--- src/rtl/decoder_scoreboard.sv ---
// Registered one-hot decoder alongside a busy-bit scoreboard that tracks pending writes.
// Issue sets a busy bit, writeback clears it, and both source operands are hazard-checked.
module decoder_scoreboard #(
    parameter int unsigned ADDR_W   = 4,
    parameter int unsigned ZERO_REG = 1
) (
    input  logic                   clk,
    input  logic                   rst_n,
    input  logic                   dec_en,
    input  logic [ADDR_W-1:0]      dec_addr,
    output logic [2**ADDR_W-1:0]   dec_onehot,
    output logic                   dec_valid,
    input  logic                   issue_en,
    input  logic [ADDR_W-1:0]      issue_addr,
    output logic                   issue_stall,
    input  logic                   wb_en,
    input  logic [ADDR_W-1:0]      wb_addr,
    output logic                   wb_err,
    input  logic [ADDR_W-1:0]      rs_addr,
    input  logic [ADDR_W-1:0]      rt_addr,
    output logic                   rs_hazard,
    output logic                   rt_hazard,
    output logic [2**ADDR_W-1:0]   busy,
    output logic [ADDR_W:0]        busy_count
);

    localparam int unsigned N  = 2**ADDR_W;
    localparam int unsigned CW = ADDR_W + 1;

    logic [N-1:0]  dec_onehot_q, dec_onehot_d;
    logic          dec_valid_q, dec_valid_d;
    logic [N-1:0]  busy_q, busy_d;
    logic [CW-1:0] busy_count_q, busy_count_d;
    logic          wb_err_q, wb_err_d;

    logic issue_ok, wb_ok, wb_hits_issue, issue_accept;

    // Index 0 is hardwired "never pending" when ZERO_REG is set.
    function automatic logic idx_ok(input logic [ADDR_W-1:0] a);
        return !((ZERO_REG != 0) && (a == '0));
    endfunction

    always_comb begin
        dec_onehot_d = '0;
        dec_valid_d  = dec_en;
        if (dec_en && idx_ok(dec_addr)) begin
            dec_onehot_d[dec_addr] = 1'b1;
        end
    end

    always_comb begin
        issue_ok      = issue_en && idx_ok(issue_addr);
        wb_ok         = wb_en && idx_ok(wb_addr);
        wb_hits_issue = wb_ok && (wb_addr == issue_addr);
        issue_stall   = issue_ok && busy_q[issue_addr] && !wb_hits_issue;
        issue_accept  = issue_ok && !issue_stall;

        busy_d   = busy_q;
        wb_err_d = wb_ok && !busy_q[wb_addr];
        if (wb_ok && busy_q[wb_addr]) begin
            busy_d[wb_addr] = 1'b0;
        end
        // Set after the clear so a same-cycle reissue keeps the bit (new producer wins).
        if (issue_accept) begin
            busy_d[issue_addr] = 1'b1;
        end
        busy_count_d = CW'($countones(busy_d));
    end

    // Writeback to the operand this cycle bypasses the hazard.
    always_comb begin
        rs_hazard = idx_ok(rs_addr) && busy_q[rs_addr] && !(wb_en && (wb_addr == rs_addr));
        rt_hazard = idx_ok(rt_addr) && busy_q[rt_addr] && !(wb_en && (wb_addr == rt_addr));
    end

    always_ff @(posedge clk or negedge rst_n) begin
        if (!rst_n) begin
            dec_onehot_q <= '0;
            dec_valid_q  <= 1'b0;
            busy_q       <= '0;
            busy_count_q <= '0;
            wb_err_q     <= 1'b0;
        end else begin
            dec_onehot_q <= dec_onehot_d;
            dec_valid_q  <= dec_valid_d;
            busy_q       <= busy_d;
            busy_count_q <= busy_count_d;
            wb_err_q     <= wb_err_d;
        end
    end

    assign dec_onehot = dec_onehot_q;
    assign dec_valid  = dec_valid_q;
    assign busy       = busy_q;
    assign busy_count = busy_count_q;
    assign wb_err     = wb_err_q;

endmodule

--- config.mk ---
export PLATFORM = asap7
export DESIGN_NAME = decoder_scoreboard
export DESIGN_NICKNAME = d
export VERILOG_FILES = /design/src/rtl/decoder_scoreboard.sv
export SDC_FILE = /design/constraint.sdc
export NUM_CORES = 1
export LEC_CHECK = 0
export BUFFER_PORTS_ARGS = -buffer_cell BUFx2_ASAP7_75t_R
export CORE_AREA = 2.5 2.5 11.2 12.3
export CORNER = TC
export DETAILED_ROUTE_END_ITERATION = 6
export DIE_AREA = 0 0 13.7 14.8
export GPL_ROUTABILITY_DRIVEN = 0
export PLACE_DENSITY = 0.78
export REMOVE_ABC_BUFFERS = 1
export SETUP_SLACK_MARGIN = 50.0
export SKIP_CTS_REPAIR_TIMING = 1
export SLEW_MARGIN = 40
export SYNTH_ARGS = -nofsm -noshare
export SYNTH_HDL_FRONTEND = slang
export SYNTH_SLANG_ARGS = --single-unit
--- constraint.sdc ---
# times in ps, capacitances in fF
create_clock -name clk -period 970 [get_ports clk]
set_input_delay 145.5 -clock clk [delete_from_list [all_inputs] [get_ports clk]]
set_output_delay 145.5 -clock clk [all_outputs]
set_load 1 [all_outputs]
==> parameters.txt <==
Parameter                              Value

Run status
  Outcome    completed

Pwr
  Power per standard cell area    5255 mW/mm²
  Worst voltage drop across the vdd grid    0.002503 V
  Final Power    0.0002637 W
  Leak    31.50 nW

Critical path
  Crit path launch type    input pin
  Critical Path Slowest Stage Cell    FAx1
  Data arrival time at the worst-slack endpoint    901 ps
  List of cells traversed by the critical path    BUFx2, NAND2x1, OA211x2, OR3x1, AND3x1, OA211x2, OR4x1, OA22x2, FAx1, FAx1, FAx1, INVx1, FAx1, AND2x2, FAx1, FAx1, XNOR2x2
  Biggest fanout along the worst timing path    19
  Cell occurring most often along the worst timing path    FAx1
  Slowest Stage Delay on Critical Path    85 ps
  CP Data Required Time    1004 ps
  Endpoint kind of the worst setup timing path    flip-flop
  Class of the most critical setup path    in -> reg

Placed design
  Number of buffers inserted by port buffering    64
  Placed insts    488
  Instance area after placement    49.48 µm²
  Detail Placement HPWL    855 µm
  Pre-CTS setup slack    48.29 ps

Timing
  Post-layout min period    866.9 ps
  Setup total negative slack    0 ps
  Final period utilization    0.8937
  Fin. max-slew vios    0
  Final setup violation count    0
  Relative slew slack    0.4650
  Worst Clk Skew    5.578 ps
  Number of endpoints with negative hold slack in the final report    0
  Actual slew at the worst max-slew pin    171.2 ps
  Upper clock frequency limit    1154 MHz
  RSZ-0062 raised after global routing    false
  Minimum setup slack in the final design    103.1 ps

Yosys
  Cell area after technology mapping    43.58 µm²
  #FFs+latches synth    37
  Cells after Synth    341
  Count of synthesis-stage warnings from yosys    1
  Number of distinct library cell variants in the gate-level netlist after synthesis    38
  Sequential element share of the synthesized area    0.3218
  Mean post-synth cell area    0.1278 µm²

Routing
  Detailed Routing Iterations Pass 1    4
  Iteration-0 DRC Markers    137
  Antenna-violating nets left    0
  WL final    1054 µm
  Average wire length per cell after detail routing    2.125 µm
  Post-DR vias/cell    6.722
  Via count    3,334
  Remaining DRCs    0

Global routing
  Pin count of the biggest net entering global routing    38
  Grt total ovfl    0
  Tot GR Track Use    0.06278
  Vias in the first global route    3,083
  First-pass GRT wire length    1643 µm

Cells and area
  Antenna Diode Count    0
  Cell area after layout    50.18 µm²
  Net count of the finished layout    459
  Count of non-filler cells in the finished layout    496
  Most frequent standard cell in the layout excluding fill and tap cells    BUFx2
  Area growth from synthesis to final layout    15.15%
  Fraction of final layout cells sized beyond drive strength 1    0.3545
  Most frequent cells in the layout    69 x BUFx2, 64 x INVx1, 37 x DFFASRHQNx1, 37 x TIEHIx1, 27 x NAND2x1

Floorplan
  Die Outline Area    202.8 µm²
  Starting density of the core    0.5338
  Floorplan die height    14.80 µm
  Top Ports    67
  Die Width    13.70 µm
  Core outline area    81.65 µm²
  Row count    35

CTS
  TritonCTS buffer count    5
  Clk sinks    37
  Maximum root-to-sink buffer count    2
  Clock-pin slew on the worst setup and hold paths    36 ps
  CTS tree    done
  H-tree levels    2
  Cell chosen for the clock root    BUFx2
  Clock latency on the worst-skew pair    53 ps

Job
  # Max-Cap Violations    0

Hold path
  Worst min-delay path class    reg -> reg
power breakdown:
| group | total, W | switching, W | leakage [nW] | internal (W) |
|---|---|---|---|---|
| clock network | 0.0000250 | 0.0000154 | 0.759 | 0.00000962 |
| logic | 0.000175 | 0.0000913 | 24.6 | 0.0000839 |
| registers | 0.0000634 | 0.0000108 | 6.15 | 0.0000526 |
| total | 0.000264 | 0.000118 | 31.5 | 0.000146 |
registers in the layout, indices dropped and copies added, names as in the netlist:
name,count
busy_count,5
wb_err,1
busy,15
dec_onehot,15
dec_valid,1
cells in the mapped netlist, drive strengths merged:
cell	number	area, µm²
OA21	6	0.6124
DFFASRHQN	37	14.03
NAND3	1	0.1604
OR5	2	0.2333
TIELO	1	0.04374
NAND2	27	2.362
OR3	11	0.9623
AO21	17	1.487
AO221	1	0.1458
AND2	15	1.312
XNOR2	8	1.298
AND4	6	0.6269
FA	9	1.837
NOR3	1	0.1604
BUF	25	2.508
INV	65	2.858
AOI211	2	0.3499
AOI22	3	0.4374
OAI22	7	1.021
OR2	4	0.3499
OAI21	6	0.6998
AO211	1	0.2333
AO31	2	0.4666
OR4	5	0.5103
OA211	25	2.916
AOI21	1	0.1166
XOR2	10	1.604
AND3	22	1.925
AND5	6	0.6998
OA22	6	0.8748
TIEHI	1	0.04374
NOR2	8	0.6998
worst paths after layout:
path,depth (start not counted),end,start,slack (ps)
setup / recovery,17,busy_count[3]$_DFF_PN0_,issue_addr[1],103
hold / removal,1,busy[8]$_DFF_PN0_,busy[8]$_DFF_PN0_,66
setup reg to reg,16,busy_count[3]$_DFF_PN0_,busy[11]$_DFF_PN0_,146
max in group asynchronous,1,dec_onehot[9]$_DFF_PN0_,rst_n,815
min in group asynchronous,1,busy_count[4]$_DFF_PN0_,rst_n,113
hold reg to reg,1,busy[8]$_DFF_PN0_,busy[8]$_DFF_PN0_,66
per-stage QoR:
step | util | hold slack (ps)
3_5_place_dp | 0.6061 | 66.33
6_report | 0.6146 | 65.65
4_1_cts | 0.6146 | 64.64
3_3_place_gp | 0.6061 | 66.47
2_1_floorplan | - | 61.34
5_1_grt | 0.6146 | 67.55
layer usage:
| layer | up-vias | wire length [µm] | track usage |
|---|---|---|---|
| M7 | - | 0 | 0 |
| M6 | 0 | 0 | 0 |
| M5 | 0 | 59 | 0.02461 |
| M4 | 44 | 128 | 0.02789 |
| M3 | 269 | 510 | 0.1255 |
| M2 | 1775 | 356 | 0.1279 |
| M1 | 1246 | - | - |
critical path: cells and delay by family:
kind	cells	cell delay, ps
xor+xnor	1	35
compound gates	3	112
buf+inv	2	65
fa+ha+maj	6	374
simple gates	5	163
area by class of cell:
type,instances,area (µm²)
Fill cell,456,31.46
Multi-Input combinational cell,212,24.10
Sequential cell,37,14.03
Timing Repair Buffer,65,4.753
Inverter,65,2.858
Tap cell,70,2.041
Tie cell,39,1.706
Clock buffer,6,0.5395
Clock inverter,2,0.1604
logic make-up (layout without fill, tap and decap cells):
logic type,count (synthesis),count (layout),synth area share
buffers and inverters,90,138,0.1231
other,2,39,0.002007
xor gates and xnor gates,18,18,0.06658
and+or+nand+nor,108,108,0.2295
AOI/OAI and AO/OA,77,77,0.2148
DFF,37,37,0.3218
adders and majority gates,9,9,0.04215
Note: power is estimated with default switching activity, not from simulation.
